$ cat config.mk
export PLATFORM = ihp-sg13g2
export DESIGN_NAME = dft_peak_detector
export DESIGN_NICKNAME = d
export VERILOG_FILES = /design/src/rtl/dft_peak_detector.sv
export SDC_FILE = /design/constraint.sdc
export NUM_CORES = 2
export LEC_CHECK = 0
export BUFFER_PORTS_ARGS = -buffer_cell sg13g2_buf_2
export CORE_ASPECT_RATIO = 1.75
export CORE_MARGIN = 20
export CORE_UTILIZATION = 67
export CTS_BUF_LIST = sg13g2_buf_8
export CTS_CLUSTER_DIAMETER = 150
export CTS_CLUSTER_SIZE = 8
export DETAILED_ROUTE_END_ITERATION = 8
export GPL_TIMING_DRIVEN = 0
export PLACE_DENSITY = 0.84
export SYNTH_ARGS = -nofsm -noshare
export SYNTH_HDL_FRONTEND = slang
export SYNTH_SLANG_ARGS = --single-unit
$ cat constraint.sdc
create_clock -name clk -period 4.3 [get_ports clk]
set_input_delay 0.215 -clock clk [delete_from_list [all_inputs] [get_ports clk]]
set_output_delay 0.215 -clock clk [all_outputs]
set_load 0.01 [all_outputs]
$ cat src/rtl/dft_peak_detector.sv
// dft_peak_detector: finds the strongest |X[k]|^2 bin over 0..NFFT/2 of each DFT output frame.
// Define PEAK_DC_SKIP_EN to exclude bin 0 from the comparison (eligible range 1..NFFT/2).
module dft_peak_detector #(
    parameter int N    = 18,
    parameter int NFFT = 4,
    localparam int LOG2_NFFT = $clog2(NFFT)
) (
    input  logic                 clk,
    input  logic                 rst_n,
    input  logic signed [N-1:0]  XK_RE,
    input  logic signed [N-1:0]  XK_IM,
    input  logic [3:0]           BLK_EXP,
    input  logic                 FD_OUT,
    input  logic                 DATA_VALID,
    output logic [LOG2_NFFT-1:0] PEAK_BIN,
    output logic [2*N:0]         PEAK_MAG,
    output logic [3:0]           PEAK_EXP,
    output logic                 PEAK_VALID,
    output logic                 FRAME_ERR
);

    typedef enum logic [1:0] {IDLE, ACCUM, FLUSH, DONE} state_t;

    localparam logic [LOG2_NFFT-1:0] LAST_BIN = LOG2_NFFT'(NFFT - 1);
    localparam logic [LOG2_NFFT-1:0] HALF_BIN = LOG2_NFFT'(NFFT / 2);

`ifdef PEAK_DC_SKIP_EN
    localparam logic [LOG2_NFFT-1:0] DEF_BIN = LOG2_NFFT'(1);
    function automatic logic eligible(input logic [LOG2_NFFT-1:0] idx);
        return (idx != '0) && (idx <= HALF_BIN);
    endfunction
`else
    localparam logic [LOG2_NFFT-1:0] DEF_BIN = '0;
    function automatic logic eligible(input logic [LOG2_NFFT-1:0] idx);
        return idx <= HALF_BIN;
    endfunction
`endif

    // Full-precision square; the most negative input squares to 2^(2N-2), which still fits.
    function automatic logic [2*N-1:0] square(input logic signed [N-1:0] x);
        logic signed [2*N-1:0] xe;
        logic signed [2*N-1:0] p;
        xe = (2*N)'(x);
        p  = xe * xe;
        return $unsigned(p);
    endfunction

    state_t                 r_state;
    logic [LOG2_NFFT-1:0]   r_cnt;
    logic                   r_drain;
    logic [3:0]             r_exp;

    logic                   w_fd;
    logic                   w_take;
    logic                   w_last;
    logic [LOG2_NFFT-1:0]   w_idx;
    logic [3:0]             w_exp;

    logic                   r_vld_p1, r_first_p1, r_last_p1;
    logic [LOG2_NFFT-1:0]   r_idx_p1;
    logic [3:0]             r_exp_p1;
    logic [2*N-1:0]         r_re2_p1, r_im2_p1;

    logic                   r_vld_p2, r_first_p2, r_last_p2;
    logic [LOG2_NFFT-1:0]   r_idx_p2;
    logic [3:0]             r_exp_p2;
    logic [2*N:0]           r_sum_p2;

    logic [2*N:0]           r_max;
    logic [LOG2_NFFT-1:0]   r_bin;
    logic [2*N:0]           w_max;
    logic [LOG2_NFFT-1:0]   w_bin;
    logic                   w_elig;

    // Stage 0: bin acceptance and index tagging; an accepted FD_OUT always opens bin 0.
    always_comb begin
        w_fd   = DATA_VALID & FD_OUT;
        w_take = w_fd | (DATA_VALID & (r_state == ACCUM));
        w_idx  = w_fd ? '0 : r_cnt;
        w_last = ~w_fd & (r_cnt == LAST_BIN);
        w_exp  = w_fd ? BLK_EXP : r_exp;
    end

    always_ff @(posedge clk or negedge rst_n) begin
        if (!rst_n) begin
            r_state   <= IDLE;
            r_cnt     <= '0;
            r_drain   <= 1'b0;
            r_exp     <= '0;
            r_vld_p1  <= 1'b0;
            FRAME_ERR <= 1'b0;
        end else begin
            r_vld_p1  <= w_take;
            FRAME_ERR <= w_fd && (r_state == ACCUM);
            case (r_state)
                ACCUM: begin
                    if (DATA_VALID) begin
                        if (r_cnt == LAST_BIN) begin
                            r_state <= FLUSH;
                            r_cnt   <= '0;
                            r_drain <= 1'b1;
                        end else begin
                            r_cnt <= r_cnt + 1'b1;
                        end
                    end
                end
                FLUSH: begin
                    if (!r_drain) r_state <= DONE;
                    else          r_drain <= 1'b0;
                end
                DONE:    r_state <= IDLE;
                default: ;
            endcase
            if (w_fd) begin
                r_state <= ACCUM;
                r_cnt   <= LOG2_NFFT'(1);
                r_exp   <= BLK_EXP;
            end
        end
    end

    // Stage 1: squares; Stage 2: 2N+1-bit sum. Tags ride along with the data.
    always_ff @(posedge clk) begin
        r_re2_p1   <= square(XK_RE);
        r_im2_p1   <= square(XK_IM);
        r_idx_p1   <= w_idx;
        r_first_p1 <= w_fd;
        r_last_p1  <= w_last;
        r_exp_p1   <= w_exp;
        r_sum_p2   <= {1'b0, r_re2_p1} + {1'b0, r_im2_p1};
        r_idx_p2   <= r_idx_p1;
        r_first_p2 <= r_first_p1;
        r_last_p2  <= r_last_p1;
        r_exp_p2   <= r_exp_p1;
    end

    // Stage 3: strict greater-than running max; the first bin of a frame restarts it.
    always_comb begin
        w_elig = eligible(r_idx_p2);
        w_max  = r_max;
        w_bin  = r_bin;
        if (r_first_p2) begin
            w_max = w_elig ? r_sum_p2 : '0;
            w_bin = w_elig ? r_idx_p2 : DEF_BIN;
        end else if (w_elig && (r_sum_p2 > r_max)) begin
            w_max = r_sum_p2;
            w_bin = r_idx_p2;
        end
    end

    always_ff @(posedge clk or negedge rst_n) begin
        if (!rst_n) begin
            r_vld_p2   <= 1'b0;
            r_max      <= '0;
            r_bin      <= DEF_BIN;
            PEAK_BIN   <= DEF_BIN;
            PEAK_MAG   <= '0;
            PEAK_EXP   <= '0;
            PEAK_VALID <= 1'b0;
        end else begin
            r_vld_p2   <= r_vld_p1;
            PEAK_VALID <= 1'b0;
            if (r_vld_p2) begin
                r_max <= w_max;
                r_bin <= w_bin;
                if (r_last_p2) begin
                    PEAK_BIN   <= w_bin;
                    PEAK_MAG   <= w_max;
                    PEAK_EXP   <= r_exp_p2;
                    PEAK_VALID <= 1'b1;
                end
            end
        end
    end

endmodule

### Yosys cells after proc, flatten, opt, wreduce, memory -nomap -nowiden

Index checks and enable logic that the tools add are counted.
W data, S select, Z words.

| word-level totals | value |
|---|---|
| bits in registers | 220 |
| bits in latches | 0 |
| bits in writable memories | 0 |
| ROM bits | 0 |
| bits of input ports | 44 |
| logic and storage cells | 75 |
| memories | 0 |

| cells by class | value |
|---|---|
| add/subtract/negate cells | 2 |
| multipliers | 2 |
| divide/modulo/power cells | 0 |
| order comparisons | 2 |
| equality and inequality tests | 9 |
| shift operators | 0 |
| muxes and demuxes | 21 |
| bitwise logic cells | 5 |
| reduce and logical (&&, ||, !) cells | 10 |

Operators by type and width:

| operator | number |
|---|---|
| $mux W37 | 3 |
| $mul A18 B18 Y36 | 2 |
| $add A36 B36 Y37 | 1 |
| $gt A37 B37 Y1 | 1 |
| $mux W2 | 11 |
| $eq A2 B2 Y1 const B | 3 |
| $ne A3 B3 Y1 const B | 2 |
| $pmux W2 S3 | 1 |
| $reduce_bool A2 Y1 | 3 |
| $mux W1 | 4 |
| $mux W4 | 1 |
| $reduce_and A2 Y1 | 2 |
| $reduce_and A4 Y1 | 1 |
| $reduce_bool A4 Y1 | 1 |
| $and A1 B1 Y1 | 3 |
| $ne A3 B2 Y1 const B | 1 |
| $reduce_and A3 Y1 | 1 |
| $add A2 B1 Y2 const B | 1 |
| $eq A2 B1 Y1 const B | 1 |
| $le A2 B2 Y1 const B | 1 |
| $logic_and A1 B1 Y1 | 2 |
| $ne A2 B1 Y1 const B | 1 |
| $ne A2 B2 Y1 const B | 1 |
| $pmux W1 S2 | 1 |
| other kinds (2) | 2 |

### Longest topological paths before layout

| logic depth | value |
|---|---|
| depth in word-level cells | 5 |
| gate-level depth with buffers | 33 |
| gate-level depth less buffers | 25 |

### Least setup slack after synthesis

Ideal clock, no wire load.

| timing | value |
|---|---|
| path type | input to register |
| start | input port XK_RE[1] |
| end | register r_re2_p1[34] |
| arrival time | 3615 ps |
| data required time | 4178 ps |
| slack | 563 ps |
| stages on the path | 31 |
| cells stage by stage | buf_4 > buf_8 > buf_8 > nand2_1 > xnor2_1 > a221oi_1 > a21o_1 > buf_1 > nand2_1 > xnor2_1 > xor2_1 > xor2_1 > or3_1 > and4_1 > buf_1 > nand2b_1 > a21oi_1 > buf_1 > xor2_1 > nand3_1 > nand2b_2 > o21ai_1 > a21o_2 > a221oi_1 > nor2_2 > a21oi_2 > nor2_2 > or2_2 > and4_1 > o21ai_1 > a21oi_2 |

| between the ends | value |
|---|---|
| longest elaborated chain between the ends | 1 |

RTL lines:

| what | RTL line | RTL |
|---|---|---|
| start, declared | 10 | `input logic signed [N-1:0] XK_RE,` |
| $mul A18 B18 Y36 | 44 | `p = xe * xe;` |
| end signal, assigned | 124 | `r_re2_p1 <= square(XK_RE);` |
| end, declared | 62 | `logic [2*N-1:0] r_re2_p1, r_im2_p1;` |

Every way passes these cells.
A chain may end at the register's enable or synchronous reset.

### Final worst setup path

| timing | value |
|---|---|
| start | input port XK_IM[5] |
| end | register r_im2_p1[33] |

| between the ends | value |
|---|---|
| longest elaborated chain between the ends | 1 |

RTL lines:

| what | RTL line | RTL |
|---|---|---|
| start, declared | 11 | `input logic signed [N-1:0] XK_IM,` |
| $mul A18 B18 Y36 | 44 |  |
| end signal, assigned | 125 | `r_im2_p1 <= square(XK_IM);` |
| end, declared | 62 |  |

Every way passes these cells.

==> PnR_summary.wiki <==
{| class="wikitable"
! Metric !! Value
|-
| Status || finished, violations left
|-
| Violated checks || design-rule violations, negative setup slack
|-
| Flip-flop and latch count after synthesis || 216
|-
| Terminus of the critical flop-to-flop path || r_sum_p2[34]
|-
| Depth of the most critical reg-to-reg path || 28
|-
| Setup slack of the most critical reg-to-reg path || 0.40 ns
|-
| Area share of the largest cell type after synthesis || 16.1%
|-
| Total Power || 27.7 mW
|-
| Pwr/cell area || 316 mW/mm^2
|-
| Worst setup path end || r_im2_p1[33]
|-
| Fin Clk Skew || 0.0318 ns
|-
| Post-route minimum period || 4.61 ns
|-
| Unrepaired setup endpoints after global routing || yes
|-
| Logic depth of the worst path, buffers included || 33
|-
| Pins over their fanout limit || 0
|-
| TritonCTS sink count || 216
|-
| Die W || 292 um
|-
| Total area of sequential cells || 0.0106 mm^2
|-
| ANT cells || 0
|-
| Total half-perimeter wirelength after legalization and detailed placement || 192 mm
|-
| Largest cells by area after synthesis || sg13g2_xnor2_1, sg13g2_dfrbpq_1, sg13g2_o21ai_1
|-
| Final routed DRC violation total || 181
|-
| Clock buffers created by TritonCTS || 33
|-
| WS Path Type || in -> reg
|-
| IO Count || 89
|-
| Post-route design area || 0.0876 mm^2
|-
| Die Ht || 482 um
|-
| Type of element launching the critical path || primary input
|-
| Number of distinct library cells after synthesis || 42
|-
| Area of the multi-input gates || 0.0566 mm^2
|-
| Tap cell instance count || 0
|-
| Number of buffer and inverter stages on the critical path || 10
|-
| Pins over their slew limit || 0
|-
| Top achievable clock speed || 0.217 GHz
|-
| Number of max-capacitance violations reported || 0
|-
| Worst-path fanout max || 8
|-
| Total GRT Usage || 20.8%
|-
| Wire length of the first global-routing pass || 332 mm
|-
| TNS Setup || -2.35 ns
|-
| Final clock period utilization by the worst path || 107%
|-
| Number of vias per cell || 7.37
|-
| Mapped cell area || 0.0747 mm^2
|-
| Clock tree buffer depth || 3
|-
| Most numerous cell in the Yosys netlist || sg13g2_xnor2_1
|-
| Die area || 0.141 mm^2
|-
| Net count of the finished layout || 7525
|-
| Mean area per synthesized cell || 11.5 um^2
|-
| Gate Count Post-Synth || 6483
|-
| Area inside the core boundary || 0.110 mm^2
|-
| Number of synthesis warnings || 1
|-
| Root buffer cell || sg13g2_buf_8
|-
| Violation count after the first detailed-route iteration || 7579
|-
| Final Worst Setup Slack || -0.305 ns
|-
| Port Buffers || 57
|-
| Initial antenna violation count || 1
|-
| Number of filler instances in the final layout || 4762
|-
| Synth top cells by count || sg13g2_xnor2_1, sg13g2_nand2_1, sg13g2_o21ai_1
|-
| Via count of the first global-routing pass || 44400
|-
| Finish-stage setup viols || 17
|-
| Worst r2r src || r_re2_p1[3]
|-
| Total via count in the routed design || 55200
|-
| Number of search-and-repair iterations in the first detailed-routing pass || 9
|-
| Type of element capturing the critical path || register
|-
| Clock latency at the later pin of the worst-skew pair || 0.32 ns
|-
| Area growth from synthesis to layout || 17.1%
|-
| Sequential share of the synthesized area || 14.2%
|-
| Leak || 2110 nW
|-
| Worst hold path type || in -> reg
|-
| Worst setup path startpoint || XK_IM[5]
|-
| Top cell type by total area after synthesis || sg13g2_xnor2_1
|-
| Fraction of final layout cells sized beyond drive strength 1 || 12.3%
|-
| Placement Setup Slack || -1.90 ns
|-
| Standard-cell rows || 116
|-
| Cell family with the largest share of critical-path delay || XOR/XNOR gates
|-
| Final hold violations || 0
|-
| Placement-stage cell area || 0.0783 mm^2
|-
| Post-synth top flop || sg13g2_dfrbpq_1
|-
| Clock tree from TritonCTS || built
|-
| Required arrival time at the worst endpoint || 4.47 ns
|-
| Slowest Stage Delay on Critical Path || 0.41 ns
|-
| Routability-driven placement congestion ratio || 0.682
|-
| Worst slew margin relative to its limit || 74.8%
|-
| Master of the slowest instance on the critical path || sg13g2_xnor2_1
|-
| Overall overflow remaining after global route || 0
|-
| Post-detailed-route count of antenna-violating nets || 0
|-
| Worst-case vdd ir drop || 0.0155 V
|-
| Tightest Pin Transition || 0.632 ns
|-
| Wire length per cell after detailed routing || 33.9 um
|-
| Maximum number of pins on one net before global-route repair || 11
|-
| Final wirelength || 254 mm
|-
| Crit path DAT || 4.78 ns
|-
| Number of levels the H-tree was split into || 2
|-
| Clock Pin Slew Worst Setup and Hold Paths || 0.03 ns
|-
| Initial Utilization || 67.6%
|}
[per-layer routing]
layer	vias to the layer above	track usage (%)	wire (um)
Metal4	1278	17.2	77400
Metal5	-	0	5270
Metal3	6060	19.4	67800
Metal1	23700	-	-
Metal2	24200	52.0	103000
[kinds of logic (layout without fill, tap and decap cells)]
group                     after synthesis  count (layout)  share of synthesized area, %
xor gates and xnor gates             1172            1172                          22.8
muxes                                 114             114                          2.77
buffers and inverters                 934            1813                          11.3
other                                   2             122                        0.0194
DFF                                   216             216                          14.2
AOI/OAI and AO/OA                    1612            1612                          21.5
and+or+nand+nor                      2433            2433                          27.5
[cell usage in the layout (no fill, tap or decap), types with 130 or more instances in the layout]
master and instances:
sg13g2_nand3_1 155, sg13g2_buf_4 130, sg13g2_xnor2_1 828, sg13g2_buf_8 202, sg13g2_a22oi_1 210, sg13g2_a21o_1 144, sg13g2_dfrbpq_1 216, sg13g2_buf_2 312
sg13g2_nor2_1 533, sg13g2_nand2b_1 154, sg13g2_buf_1 942, sg13g2_a21oi_1 400, sg13g2_nand2_1 736, sg13g2_o21ai_1 701, sg13g2_and2_1 157, sg13g2_inv_1 159
sg13g2_xor2_1 344
[what timing repair did]
action	CTS	global route
pin swaps	160	276
endpoints found under the setup margin	38	28
setup buffers	277	243
resized for setup	396	436
hold buffers	0	1
endpoints found under the hold margin	0	1
[stage by stage]
stage / util, % / hold slack (ns) / instances
5_1_grt: 79.2 / 0.0259 / 7482
4_1_cts: 75.0 / 0.00583 / 7263
6_report: 79.2 / 0.0705 / 7482
3_5_place_dp: 70.8 / 0.184 / 6958
3_3_place_gp: 68.9 / 0.184 / 6660
2_1_floorplan: - / 0.184 / 6603
[power by group]
group          total (mW)  switching, mW  internal, mW
registers            4.77          0.310          4.46
logic                21.8           12.6          9.24
clock network        1.09          0.515         0.571
[flip-flops by register name, summed over array words and instances (netlist names), 2 cells and up]
signal	flops
r_re2_p1	34
r_max	37
r_exp_p1	4
r_sum_p2	37
r_idx_p1	2
r_exp_p2	4
r_exp	4
PEAK_EXP	4
PEAK_BIN	2
PEAK_MAG	37
r_state	2
r_im2_p1	34
r_idx_p2	2
r_bin	2
r_cnt	2
[worst min path at each step]
stage / startpoint / end / slack (ns) / depth (start not counted)
finish: XK_RE[0] / r_re2_p1[0] / 0.07 / 1
global route: XK_RE[0] / r_re2_p1[0] / 0.03 / 1
CTS: XK_IM[0] / r_im2_p1[0] / 0.006 / 1
detailed placement: r_idx_p1[1] / r_idx_p2[1] / 0.18 / 0
global placement: r_exp_p1[2] / r_exp_p2[2] / 0.18 / 0
floorplan: r_exp_p1[0] / r_exp_p2[0] / 0.18 / 0
[final cells by class]
type | count | share of cell area, %
inverter | 177 | 1.18
tie | 122 | 1.01
clock buffer | 33 | 0.889
sequential | 216 | 12.1
clock inverter | 3 | 0.0332
buffer | 740 | 9.54
multi-input combinational | 5331 | 64.7
timing repair buffer | 860 | 10.6
Power figures use the tool's default switching activity.
